$ cat config.mk
export PLATFORM = ihp-sg13g2
export DESIGN_NAME = usb_bus_ctrl_flat
export DESIGN_NICKNAME = d
export VERILOG_FILES = /design/src/rtl/usb_bus_ctrl_if.sv /design/src/rtl/usb_bus_ctrl.sv /design/src/flat_wrapper.sv
export SDC_FILE = /design/constraint.sdc
export NUM_CORES = 1
export LEC_CHECK = 0
export ABC_CLOCK_PERIOD_IN_PS = 1450
export BUFFER_PORTS_ARGS = -buffer_cell sg13g2_buf_2
export CAP_MARGIN = 40
export CELL_PAD_IN_SITES_DETAIL_PLACEMENT = 1
export CELL_PAD_IN_SITES_GLOBAL_PLACEMENT = 2
export CORE_ASPECT_RATIO = 1.25
export CORE_MARGIN = 24
export CORE_UTILIZATION = 38
export CTS_CLUSTER_DIAMETER = 30
export CTS_CLUSTER_SIZE = 4
export DETAILED_ROUTE_END_ITERATION = 8
export HOLD_SLACK_MARGIN = 0.06
export PLACE_DENSITY_LB_ADDON = 0.12
export SYNTH_ARGS = -nofsm -noshare
export SYNTH_HDL_FRONTEND = slang
export SYNTH_SLANG_ARGS = --single-unit
$ cat constraint.sdc
create_clock -name clk -period 1.45 [get_ports clk]
set_input_delay 0.145 -clock clk [delete_from_list [all_inputs] [get_ports clk]]
set_output_delay 0.145 -clock clk [all_outputs]
set_load 0.05 [all_outputs]
$ cat src/rtl/usb_bus_ctrl_if.sv
// Bus-state signal bundle between the USB line decoder / reset detector and the
// bus-state controller. The master side drives line information, the slave side reports state.
interface usb_bus_ctrl_if;
    logic       bus_reset;
    logic [1:0] line_state;
    logic       remote_wakeup_en;
    logic       wakeup_req;
    logic       suspend;
    logic       resume_pulse;
    logic       drive_k;
    logic [2:0] state;

    modport master (
        output bus_reset, line_state, remote_wakeup_en, wakeup_req,
        input  suspend, resume_pulse, drive_k, state
    );

    modport slave (
        input  bus_reset, line_state, remote_wakeup_en, wakeup_req,
        output suspend, resume_pulse, drive_k, state
    );
endinterface

$ cat src/rtl/usb_bus_ctrl.sv
// USB device bus-state controller: suspend detection, host resume detection and
// remote-wakeup K signalling, with bus reset overriding every state.
module usb_bus_ctrl #(
    parameter int T_SUSPEND_US   = 3000,
    parameter int T_WAKE_IDLE_US = 5000,
    parameter int T_DRIVE_K_US   = 2000,
    parameter int T_K_FILT_US    = 3
) (
    input  logic           clk,
    input  logic           reset_ni,
    input  logic           usb_full_speed,
    usb_bus_ctrl_if.slave  bus
);

    typedef enum logic [2:0] {
        ST_ACTIVE      = 3'd0,
        ST_SUSPENDED   = 3'd1,
        ST_RESUME_HOST = 3'd2,
        ST_WAKE_DRIVE  = 3'd3,
        ST_WAKE_WAIT   = 3'd4,
        ST_BUS_RESET   = 3'd5
    } state_e;

    localparam logic [15:0] T_SUSPEND_C   = 16'(T_SUSPEND_US);
    localparam logic [15:0] T_WAKE_IDLE_C = 16'(T_WAKE_IDLE_US);
    localparam logic [15:0] T_DRIVE_K_C   = 16'(T_DRIVE_K_US);
    localparam logic [15:0] T_K_FILT_C    = 16'(T_K_FILT_US);

    // Saturating increment used by every microsecond timer.
    function automatic logic [15:0] sat_inc(input logic [15:0] value, input logic en);
        if (en && (value != 16'hFFFF)) begin
            return value + 16'd1;
        end else begin
            return value;
        end
    endfunction

    logic [5:0]  presc_r;
    logic [5:0]  presc_max_s;
    logic        tick_s;
    logic [15:0] idle_tmr_r;
    logic [15:0] state_tmr_r;
    logic [15:0] kfilt_tmr_r;
    logic        line_se0_s;
    logic        line_j_s;
    logic        line_k_s;
    logic        clr_idle_s;
    state_e      state_r;
    state_e      state_next_s;
    logic        suspend_s;
    logic        resume_pulse_s;
    logic        drive_k_s;
    logic        suspend_r;
    logic        resume_pulse_r;
    logic        drive_k_r;

    assign line_se0_s  = (bus.line_state == 2'b00);
    assign line_j_s    = (bus.line_state == 2'b01);
    assign line_k_s    = (bus.line_state == 2'b10);
    assign presc_max_s = usb_full_speed ? 6'd47 : 6'd5;
    // >= rather than == keeps the prescaler bounded if it ever holds an out-of-range count.
    assign tick_s      = (presc_r >= presc_max_s);
    assign clr_idle_s  = (state_r == ST_BUS_RESET) && (state_next_s == ST_ACTIVE);

    // Free-running microsecond prescaler.
    always_ff @(posedge clk or negedge reset_ni) begin
        if (!reset_ni) begin
            presc_r <= 6'd0;
        end else if (tick_s) begin
            presc_r <= 6'd0;
        end else begin
            presc_r <= presc_r + 6'd1;
        end
    end

    // Continuous-J idle timer; also serves as the J filter while in RESUME_HOST.
    always_ff @(posedge clk or negedge reset_ni) begin
        if (!reset_ni) begin
            idle_tmr_r <= 16'd0;
        end else if (!line_j_s || clr_idle_s) begin
            idle_tmr_r <= 16'd0;
        end else begin
            idle_tmr_r <= sat_inc(idle_tmr_r, tick_s);
        end
    end

    // Time spent in the current state, restarted on every transition.
    always_ff @(posedge clk or negedge reset_ni) begin
        if (!reset_ni) begin
            state_tmr_r <= 16'd0;
        end else if (state_next_s != state_r) begin
            state_tmr_r <= 16'd0;
        end else begin
            state_tmr_r <= sat_inc(state_tmr_r, tick_s);
        end
    end

    // Continuous-K filter for host resume detection.
    always_ff @(posedge clk or negedge reset_ni) begin
        if (!reset_ni) begin
            kfilt_tmr_r <= 16'd0;
        end else if (!line_k_s) begin
            kfilt_tmr_r <= 16'd0;
        end else begin
            kfilt_tmr_r <= sat_inc(kfilt_tmr_r, tick_s);
        end
    end

    // State register.
    always_ff @(posedge clk or negedge reset_ni) begin
        if (!reset_ni) begin
            state_r <= ST_ACTIVE;
        end else begin
            state_r <= state_next_s;
        end
    end

    // Next-state logic; bus reset pre-empts everything, K expiry beats wakeup_req.
    always_comb begin
        state_next_s = state_r;
        if (bus.bus_reset) begin
            state_next_s = ST_BUS_RESET;
        end else begin
            case (state_r)
                ST_ACTIVE: begin
                    if (idle_tmr_r >= T_SUSPEND_C) begin
                        state_next_s = ST_SUSPENDED;
                    end else begin
                        state_next_s = ST_ACTIVE;
                    end
                end
                ST_SUSPENDED: begin
                    if (kfilt_tmr_r >= T_K_FILT_C) begin
                        state_next_s = ST_RESUME_HOST;
                    end else if (bus.wakeup_req && bus.remote_wakeup_en &&
                                 (state_tmr_r >= T_WAKE_IDLE_C)) begin
                        state_next_s = ST_WAKE_DRIVE;
                    end else begin
                        state_next_s = ST_SUSPENDED;
                    end
                end
                ST_RESUME_HOST: begin
                    if (line_se0_s) begin
                        state_next_s = ST_ACTIVE;
                    end else if (idle_tmr_r >= T_K_FILT_C) begin
                        state_next_s = ST_SUSPENDED;
                    end else begin
                        state_next_s = ST_RESUME_HOST;
                    end
                end
                ST_WAKE_DRIVE: begin
                    if (state_tmr_r >= T_DRIVE_K_C) begin
                        state_next_s = ST_WAKE_WAIT;
                    end else begin
                        state_next_s = ST_WAKE_DRIVE;
                    end
                end
                ST_WAKE_WAIT: begin
                    if (line_se0_s) begin
                        state_next_s = ST_ACTIVE;
                    end else begin
                        state_next_s = ST_WAKE_WAIT;
                    end
                end
                ST_BUS_RESET: begin
                    state_next_s = ST_ACTIVE;
                end
                default: begin
                    state_next_s = ST_ACTIVE;
                end
            endcase
        end
    end

    // Output decode from the next state so registered outputs line up with state_r.
    always_comb begin
        suspend_s      = 1'b0;
        drive_k_s      = 1'b0;
        resume_pulse_s = 1'b0;
        case (state_next_s)
            ST_SUSPENDED, ST_RESUME_HOST, ST_WAKE_WAIT: begin
                suspend_s = 1'b1;
            end
            ST_WAKE_DRIVE: begin
                suspend_s = 1'b1;
                drive_k_s = 1'b1;
            end
            ST_ACTIVE: begin
                if ((state_r == ST_RESUME_HOST) || (state_r == ST_WAKE_WAIT)) begin
                    resume_pulse_s = 1'b1;
                end else begin
                    resume_pulse_s = 1'b0;
                end
            end
            default: begin
                suspend_s = 1'b0;
            end
        endcase
    end

    // Output registers.
    always_ff @(posedge clk or negedge reset_ni) begin
        if (!reset_ni) begin
            suspend_r      <= 1'b0;
            drive_k_r      <= 1'b0;
            resume_pulse_r <= 1'b0;
        end else begin
            suspend_r      <= suspend_s;
            drive_k_r      <= drive_k_s;
            resume_pulse_r <= resume_pulse_s;
        end
    end

    assign bus.state        = state_r;
    assign bus.suspend      = suspend_r;
    assign bus.drive_k      = drive_k_r;
    assign bus.resume_pulse = resume_pulse_r;

endmodule

$ cat src/flat_wrapper.sv
// flat-port wrapper written by rule: the top's interface ports become plain ports
module usb_bus_ctrl_flat 
#(
    parameter int T_SUSPEND_US   = 3000,
    parameter int T_WAKE_IDLE_US = 5000,
    parameter int T_DRIVE_K_US   = 2000,
    parameter int T_K_FILT_US    = 3
)
  (clk, reset_ni, usb_full_speed, bus_bus_reset, bus_line_state, bus_remote_wakeup_en, bus_wakeup_req, bus_suspend, bus_resume_pulse, bus_drive_k, bus_state);
  usb_bus_ctrl_if bus_i ();
  input  logic clk;
  input  logic reset_ni;
  input  logic usb_full_speed;
  input wire logic [$bits(bus_i.bus_reset)-1:0] bus_bus_reset;
  input wire logic [$bits(bus_i.line_state)-1:0] bus_line_state;
  input wire logic [$bits(bus_i.remote_wakeup_en)-1:0] bus_remote_wakeup_en;
  input wire logic [$bits(bus_i.wakeup_req)-1:0] bus_wakeup_req;
  output wire logic [$bits(bus_i.suspend)-1:0] bus_suspend;
  output wire logic [$bits(bus_i.resume_pulse)-1:0] bus_resume_pulse;
  output wire logic [$bits(bus_i.drive_k)-1:0] bus_drive_k;
  output wire logic [$bits(bus_i.state)-1:0] bus_state;
  assign bus_i.bus_reset = bus_bus_reset;
  assign bus_i.line_state = bus_line_state;
  assign bus_i.remote_wakeup_en = bus_remote_wakeup_en;
  assign bus_i.wakeup_req = bus_wakeup_req;
  assign bus_suspend = bus_i.suspend;
  assign bus_resume_pulse = bus_i.resume_pulse;
  assign bus_drive_k = bus_i.drive_k;
  assign bus_state = bus_i.state;
  usb_bus_ctrl #(.T_SUSPEND_US(T_SUSPEND_US), .T_WAKE_IDLE_US(T_WAKE_IDLE_US), .T_DRIVE_K_US(T_DRIVE_K_US), .T_K_FILT_US(T_K_FILT_US)) u_core (.clk(clk), .reset_ni(reset_ni), .usb_full_speed(usb_full_speed), .bus(bus_i));
endmodule
== After elaboration in Yosys (flattened, before gate mapping) ==
Index checks and enable logic that the tools add are counted.
Cells by class
  add/sub/neg operators: 4
  $lt $le $gt $ge: 6
  equality and inequality tests: 16
  multiplexer cells: 21
  reductions and logical operators: 15
Operator list (count)
  16-bit 2-to-1 mux: 6
  16-bit by 1-bit adder with 16-bit output, second input constant: 3
  16-bit inequality test, second input constant: 3
  16-bit by 2-bit greater-or-equal comparator with 1-bit output, second input constant: 2
  16-bit by 11-bit greater-or-equal comparator with 1-bit output, second input constant: 1
  16-bit by 12-bit greater-or-equal comparator with 1-bit output, second input constant: 1
  16-bit by 13-bit greater-or-equal comparator with 1-bit output, second input constant: 1
  3-bit 2-to-1 mux: 5
  3-bit one-hot mux with 5 select lines: 1
  3-bit by 2-bit == test with 1-bit output, second input constant: 4
  6-bit 2-to-1 mux: 2
  3-bit == test, second input constant: 3
  6-bit by 1-bit adder with 6-bit output, second input constant: 1
  3-bit by 1-bit == test with 1-bit output, second input constant: 2
  6-bit greater-or-equal comparator: 1
  1-bit logical AND: 6
  3-bit zero test: 2
  1-bit 2-to-1 mux: 5
  2-bit 2-to-1 mux: 2
  2-bit nonzero test: 2
  4-bit OR reduction: 1
  3-bit inequality test: 1
  2-bit by 1-bit == test with 1-bit output, second input constant: 1
  2-bit == test, second input constant: 1
  4 further kinds: 5
Word-level totals
  register bits: 60
  output and inout bits: 6
  logic and storage cells: 70

== Logic depth before layout (Yosys ltp) ==
Gate-level depths: netlist of run 1.
  depth after elaboration: 10
  mapped depth: 8
  gate-level depth less buffers: 7

== Least setup slack after synthesis of run 1 ==
OpenSTA, ideal clock, no wires.
  path type: reg2reg
  from: register u_core.state_r[1], in the netlist u_core.bus.state[1]
  to: register u_core.state_tmr_r[10]
  setup time: 0.131 ns
  arrival time: 1.309 ns
  path slack: 0.011 ns
  cell stages (with the launch flop): 8
  path buffers: 2
  clock period less this slack: 1.439 ns
  cells stage by stage: dfrbpq_1 > nor2b_1 > nand4_1 > nand4_1 > mux2_1 > buf_2 > buf_2 > nor3_1
Between the ends
  longest elaborated chain between the ends: 5
  elaborated cells between the ends (all ways): 10
  those cells by class: eq/ne (5); mux (3); reduce/logical (2)
Ends and longest elaborated chain
  start, declared: line usb_bus_ctrl.sv:48  | state_e state_r;
  start signal, assigned: line usb_bus_ctrl.sv:114  | state_r <= state_next_s;
  3-bit == test (tied with other cells): line usb_bus_ctrl.sv:124  | case (state_r)
  3-bit one-hot mux with 5 select lines: line usb_bus_ctrl.sv:124
  3-bit 2-to-1 mux: line usb_bus_ctrl.sv:121  | if (bus.bus_reset) begin
  3-bit inequality test *: line usb_bus_ctrl.sv:91  | end else if (state_next_s != state_r) begin
  16-bit 2-to-1 mux or 2-bit nonzero test (tied branches)
  end signal, assigned: line usb_bus_ctrl.sv:94  | state_tmr_r <= sat_inc(state_tmr_r, tick_s);
  end, declared: line usb_bus_ctrl.sv:42  | logic [15:0] state_tmr_r;
Mark *: on every way between the ends. The rest lies on a longest branch, timed or not.
A chain may end at the register's enable or synchronous reset.

== Worst setup path in the final report of run 1 ==
  from: register u_core.presc_r[3]
  to: register u_core.idle_tmr_r[9]
Between the ends
  longest elaborated chain between the ends: 3
Ends and longest elaborated chain
  start, declared: line usb_bus_ctrl.sv:38  | logic [5:0] presc_r;
  start signal, assigned: line usb_bus_ctrl.sv:72  | presc_r <= presc_r + 6'd1;
  6-bit greater-or-equal comparator: line usb_bus_ctrl.sv:62  | assign tick_s = (presc_r >= presc_max_s);
  1-bit logical AND: line usb_bus_ctrl.sv:31  | if (en && (value != 16'hFFFF)) begin
  2-bit nonzero test (no source line)
  end signal, assigned: line usb_bus_ctrl.sv:83  | idle_tmr_r <= sat_inc(idle_tmr_r, tick_s);
  end, declared: line usb_bus_ctrl.sv:41  | logic [15:0] idle_tmr_r;
Every way passes these cells.

==> results of run 1 <==
[logic make-up (layout without fill, tap and decap cells)]
group / after synthesis / after routing / share of synthesized area
flip-flops: 60 / 60 / 0.492
multiplexers: 2 / 2 / 0.00608
AO/OA/AOI/OAI: 28 / 28 / 0.0440
XOR/XNOR: 39 / 39 / 0.0948
buffers and inverters: 29 / 132 / 0.0368
AND/OR/NAND/NOR: 207 / 207 / 0.326
[layout by cell type, fill, tap and decap left out, types with 7 or more instances in the layout]
cell type / synthesis / final
and4_1: 11 / 9
nand2_1: 21 / 18
and2_1: 12 / 12
nor2b_1: 15 / 14
xor2_1: 19 / 19
inv_1: 16 / 20
buf_2: 3 / 19
buf_8: 2 / 22
dfrbpq_1: 60 / 55
a21oi_1: 16 / 13
nand3_1: 13 / 13
nor3_1: 25 / 19
nand4_1: 18 / 18
o21ai_1: 10 / 10
buf_1: 8 / 62
nor2_1: 52 / 44
nor2_2: 1 / 9
xnor2_1: 20 / 20
nor3_2: 2 / 8
and3_1: 8 / 7
nor4_2: 0 / 7
[critical path, cell delays in order (launching register included)]
cell and delay, ns:
dfrbpq_1 0.19, nand4_1 0.13, a221oi_1 0.20, buf_2 0.15
buf_8 0.09, and4_2 0.23, nand4_1 0.14, xor2_1 0.12
nor2_1 0.05
[registers in the layout (all words and copies together), names as in the netlist]
name / cells
u_core.state_tmr_r: 16
u_core.kfilt_tmr_r: 16
u_core.bus.resume_pulse: 1
u_core.idle_tmr_r: 16
u_core.presc_r: 6
u_core.bus.drive_k: 1
u_core.bus.suspend: 1
u_core.bus.state: 3
[layer usage]
layer,GRT usage,vias up,share of wire
Metal1,-,1519,-
Metal2,0.151,1298,0.61
Metal3,0.0740,32,0.38
Metal4,0,0,0.015
Metal5,0,-,0
[per-stage QoR]
stage / utilization / hold WS, ns / cells / power, mW
floorplan: - / 0.198 / 365 / 2.63
global placement: 0.422 / 0.303 / 424 / 2.78
detailed placement: 0.422 / 0.306 / 424 / 2.78
CTS: 0.455 / 0.110 / 450 / 4.13
global route: 0.482 / 0.116 / 468 / 4.36
finish: 0.482 / 0.116 / 468 / 4.20
[cell type report]
| cell class | count | area, um2 | share of cell area |
|---|---|---|---|
| Clock buffer | 17 | 392 | 0.0534 |
| Clock inverter | 4 | 21.8 | 0.00297 |
| Inverter | 16 | 87.1 | 0.0119 |
| Multi-Input combinational cell | 276 | 3000 | 0.409 |
| Sequential cell | 60 | 2950 | 0.402 |
| Timing Repair Buffer | 95 | 887 | 0.121 |
[where the power goes]
part / switching (mW) / internal, mW
Sequential: 0.0350 / 2.35
Clock: 0.492 / 0.840
Combinational: 0.253 / 0.223
[how the worst min path moves through the flow]
stage | startpoint | endpoint | slack [ns] | depth (start not counted)
detailed placement | u_core.state_tmr_r[2] | u_core.state_tmr_r[2] | 0.31 | 2
global route | bus_line_state[0] | u_core.idle_tmr_r[15] | 0.12 | 4
finish | bus_line_state[0] | u_core.idle_tmr_r[13] | 0.12 | 4
CTS | bus_line_state[0] | u_core.idle_tmr_r[13] | 0.11 | 4
floorplan | bus_bus_reset | u_core.bus.suspend | 0.20 | 1
global placement | u_core.state_tmr_r[1] | u_core.state_tmr_r[1] | 0.30 | 2
[repair_timing]
action / in CTS / in global routing
hold buffers: 4 / 0
endpoints found under the setup margin: 17 / 42
pin swaps: 1 / 24
hold endpoints to repair: 7 / 0
resized for setup: 3 / 47
gates cloned: 0 / 0
setup buffers: 1 / 19
==> impl_results.md, run 1 <==
- Failing checks: fanout limit
- Critical path endpoint category: register
- # DRC: 0
- Critical path type: reg -> reg
- Metal2 WL: 6950 um
- Skew-Pair Late Insertion Delay: 0.34 ns
- Synth Register Bits: 60
- Die Width: 160 um
- I/O Pins: 14
- Clk_skew: 0.00165 ns
- Crit path DAT: 1.64 ns
- Final WS setup: 0.0266 ns
- DIE AREA: 30100 um2
- Critical path data required time: 1.67 ns
- Metal3 routed WL: 4300 um
- Final hold vios: 0
- Fmax: 703 MHz
- Most frequent cell after synthesis: dfrbpq_1
- R2R setup slack: 0.03 ns
- CP Capture Point: u_core.idle_tmr_r[9]
- Post-synth top cells: dfrbpq_1 (60), nor2_1 (52), nor3_1 (25), nand2_1 (21), xnor2_1 (20)
- Overall routing resource usage: 0.0540
- Max-slew violation count: 0
- CP startpoint: u_core.presc_r[3]
- ANT cells: 0
- Final Critical Period: 1.42 ns
- Crit path max fanout: 6
- Metal4 wire length: 170 um
- Worst R2R End: u_core.idle_tmr_r[9]
- Routed wire per std cell: 24.4 um
- Max-cap violation count: 0
- Total wire length: 11400 um
- Final setup TNS: 0 ns
- Crit Reg-Reg Startpoint: u_core.presc_r[3]
- Die height: 188 um
- Top cell type by total area after synthesis: dfrbpq_1
- Synth warnings: 1
- Status: complete, but fails checks
- DR iter-0 viols: 180
- Routability cong.: 0.461
- Syn_nets: 373
- Post-synthesis cell area: 5970 um2
- Core area: 15200 um2
- Placement Cell Area: 6430 um2
- Via/cell ratio: 6.09
- Dpl ws: -0.0566 ns
- TritonCTS clock tree: built
- # fillers: 1044
- Power Density: 572 nW/um2
- Leak: 485 nW
- Max IR drop VDD: 0.00665 V
- Clk buf depth: 2
- Initial Utilization: 0.392
- Detailed Place HPWL: 8560 um
- First-pass GRT wire length: 18700 um
- Rows: 36
- Pre-Repair DR Iteration Count: 4
- Clock Sinks: 60
- GRT overflow: 0
- Top cells by area, synth: dfrbpq_1 (49%), nor2_1 (6.3%), xnor2_1 (4.9%)
- Mapped Cells: 365
- Pins over their fanout limit: 1
- RSZ-0062 raised after global routing: yes
- Post-synth top area share: 0.492
- Unique masters post-synth: 31
- Fin crit share: 0.982
- Area Overhead vs Synth: 22.8%
- Critical Path Start Type: register
- Root buffer cell: buf_4
- TritonCTS buffer count: 17
- Tap cells: 0
- Vias: 2849
- Fin nets: 474
- Sequential area share after synthesis: 0.492
- Final setup viols: 0
- Path category of the worst min-delay check: in -> reg
- Most used DFF post-synth: dfrbpq_1
- Initial antenna violation count: 0
- Vias in the first global route: 3061
- Buffers on Ports: 13
- Antenna Nets Post-Route: 0
- Worst-path clk slew: 0.03 ns
- Finished Cell Area: 7340 um2
- Share of cells above drive strength 1: 0.188
- Worst-margin pin slew: 0.237 ns
- Max-Slew Margin vs Limit: 0.905
- Avg Inst Size Synth: 16.4 um2
- Pin count of the biggest net entering global routing: 17
- R2R depth: 8
- H-tree levels: 4
(Power assumes the default switching activity.)
==> inputs of run 2 (changes only) <==
- REMOVE_ABC_BUFFERS: unset -> 1
==> impl_results.md, run 2 (synthesis results as in run 1) <==
- Crit path max fanout: 6 (unchanged)
- H-tree levels: 4 (unchanged)
- Pint: 3.42 mW (about the same)
- Path category of the worst min-delay check: in -> reg
- Root buffer cell: buf_4
- Worst Hold End: u_core.kfilt_tmr_r[11]
- CP max-delay cell: and4_2
- Finished Cell Area: 7570 um2 (+3.1%)
- Via/cell ratio: 5.88 (-3.5%)
- Clk buf depth: 2 (unchanged)
- Highest metal used: Metal4
- ANT cells: 0 (unchanged)
- # DRC: 0 (unchanged)
- Placement Cell Area: 6530 um2 (+1.6%)
- Rows: 36 (unchanged)
- Max-slew violation count: 0 (unchanged)
- Routability cong.: 0.497 (+7.8%)
- Final WS setup: -0.0624 ns (-0.0891 ns)
- Tot Pwr: 4.19 mW (-0.14%)
- Clk_skew: 0.00507 ns (+0.00342 ns)
- Initial antenna violation count: 0 (unchanged)
- Metal2 WL: 6980 um (+0.46%)
- Overall routing resource usage: 0.0554 (+0.00143)
- Metal4 wire length: 107 um (-37%)
- Total wire length: 12000 um (+5.4%)
- DIE AREA: 30100 um2 (unchanged)
- Die height: 188 um (unchanged)
- Largest regs: u_core.idle_tmr_r (16), u_core.kfilt_tmr_r (16), u_core.state_tmr_r (16)
- Fmax: 661 MHz (-5.9%)
- Fin nets: 502 (+5.9%)
- Skew-Pair Late Insertion Delay: 0.34 ns (about the same)
- Final Critical Period: 1.51 ns (+0.0891 ns)
- Commonest non-fill, non-tap cells in the layout: buf_1 (84), dfrbpq_1 (58), nor2_1 (48)
- Worst R2R End: u_core.idle_tmr_r[7]
- Final hold vios: 0 (unchanged)
- I/O Pins: 14 (unchanged)
- Tap cells: 0 (unchanged)
- TritonCTS clock tree: built
- Critical Path Start Type: register
- Sw Share: 0.184 (-0.00155)
- Pin count of the biggest net entering global routing: 17 (unchanged)
- Clock Sinks: 60 (unchanged)
- R2R setup slack: -0.06 ns (-0.09 ns)
- Core area: 15200 um2 (unchanged)
- RSZ-0062 raised after global routing: yes
- Failing checks: fanout limit, setup timing
- DR iter-0 viols: 112 (-38%)
- Routed wire per std cell: 24.3 um (-0.53%)
- Power Density: 554 nW/um2 (-3.2%)
- R2R depth: 9 (+1)
- Sw Pwr: 0.773 mW (-0.97%)
- Worst-margin pin slew: 0.254 ns (+0.0164 ns)
- Critical path type: reg -> reg
- Crit Reg-Reg Startpoint: u_core.presc_r[0]
- Final setup viols: 28 (+28)
- Comb pwr share: 0.118 (+0.004)
- Critical Path Max Stage Delay: 0.25 ns (+0.02 ns)
- Vias: 2914 (+2.3%)
- Status: complete, but fails checks
- Fin crit share: 1.04 (+0.0614)
- Pre-Repair DR Iteration Count: 4 (unchanged)
- Dpl ws: -0.103 ns (-0.0465 ns)
- Worst hold start: bus_line_state[1]
- Critical path endpoint category: register
- Final setup TNS: -0.829 ns (-0.829 ns)
- Area Overhead vs Synth: 26.7%
- Buffers on Ports: 13 (unchanged)
- Max-cap violation count: 0 (unchanged)
- Max-Slew Margin vs Limit: 0.899 (-0.00655)
- Metal3 routed WL: 4950 um (+15%)
- GRT overflow: 0 (unchanged)
- Post-layout util: 0.497 (+0.0151)
- Die Width: 160 um (unchanged)
- Leak: 467 nW (-3.7%)
- Critical Path, Cell by Cell: nand4_1, buf_1, a221oi_1, buf_2, and4_2, buf_8, nand2_2, xor2_1, nor2_1
- Antenna Nets Post-Route: 0 (unchanged)
- Critical path data required time: 1.66 ns (about the same)
- Crit path DAT: 1.72 ns (+0.08 ns)
- Vias in the first global route: 3020 (-1.3%)
- Sequential group share of total power: 0.570 (about the same)
- Hold Crit Depth: 3 (-1)
- TritonCTS buffer count: 17 (unchanged)
- Pins over their fanout limit: 1 (unchanged)
- Commonest non-fill, non-tap cell in the layout: buf_1
- Clk network pwr share: 0.313 (-0.004)
- First-pass GRT wire length: 19000 um (+1.2%)
- Initial Utilization: 0.392 (unchanged)
- Max IR drop VDD: 0.00987 V (+48%)
- Worst-path clk slew: 0.03 ns (about the same)
- Share of cells above drive strength 1: 0.194 (+0.00551)
- Detailed Place HPWL: 8820 um (+3.0%)
[run 2: cell count changes in the layout (fill, tap and decap cells not counted), moves of 3 or more]
cell / previous run / this run
nor3_1: 19 / 15
dfrbpq_2: 5 / 2
nand2_2: 3 / 8
nand2_1: 18 / 13
buf_1: 62 / 84
nor2_2: 9 / 5
buf_2: 19 / 25
nor3_2: 8 / 12
dfrbpq_1: 55 / 58
nor2_1: 44 / 48
[run 2: power by group through the flow]
stage          sequential, mW  combinational [mW]  clock, mW
4_1_cts                  2.38               0.419       1.35
5_1_grt                  2.39               0.553       1.42
6_report                 2.39               0.493       1.31
2_1_floorplan            2.42               0.173          0
3_3_place_gp             2.40               0.374          0
3_5_place_dp             2.40               0.384          0
[run 2: through the flow]
stage | std cells | hold slack (ns)
2_1_floorplan | 352 | 0.198
6_report | 496 | 0.0727
4_1_cts | 482 | 0.0625
5_1_grt | 496 | 0.0607
3_5_place_dp | 439 | 0.295
3_3_place_gp | 439 | 0.297
[run 2: how the worst max path moves through the flow]
stage / endpoint / slack [ns] / from
floorplan: u_core.idle_tmr_r[9] / -0.56 / u_core.presc_r[0]
global route: u_core.kfilt_tmr_r[8] / -0.19 / u_core.presc_r[0]
global placement: u_core.state_tmr_r[8] / -0.08 / u_core.kfilt_tmr_r[2]
CTS: u_core.state_tmr_r[9] / -0.02 / u_core.presc_r[2]
detailed placement: u_core.state_tmr_r[9] / -0.10 / u_core.kfilt_tmr_r[2]
finish: u_core.idle_tmr_r[7] / -0.06 / u_core.presc_r[0]
[run 2: metal layers]
layer	global-route usage	vias up
Metal1	-	1577
Metal2	0.145	1309
Metal3	0.0837	28
Metal4	0	0
Metal5	0	-
[run 2: cell type report]
cell class | instances | area [um2]
timing repair buffer | 123 | 1100
clock inverter | 4 | 21.8
inverter | 16 | 87.1
clock buffer | 17 | 392
multi-input combinational | 276 | 3020
fill | 1057 | 7650
sequential | 60 | 2940
[run 2: what timing repair did]
action | CTS | global route
gates cloned | 0 | 0
setup buffers | 18 | 19
hold buffers | 4 | 0
setup endpoints to repair | 31 | 52
gates resized for setup | 7 | 54
hold endpoints to repair | 10 | 0
pin swaps | 8 | 26
[run 2: critical path, delay by kind of cell (launching register included)]
| kind | cells | cell delay (ns) |
|---|---|---|
| buffers and inverters | 3 | 0.38 |
| DFF | 1 | 0.19 |
| xor gates and xnor gates | 1 | 0.10 |
| and+or+nand+nor | 4 | 0.52 |
| AOI/OAI and AO/OA | 1 | 0.20 |
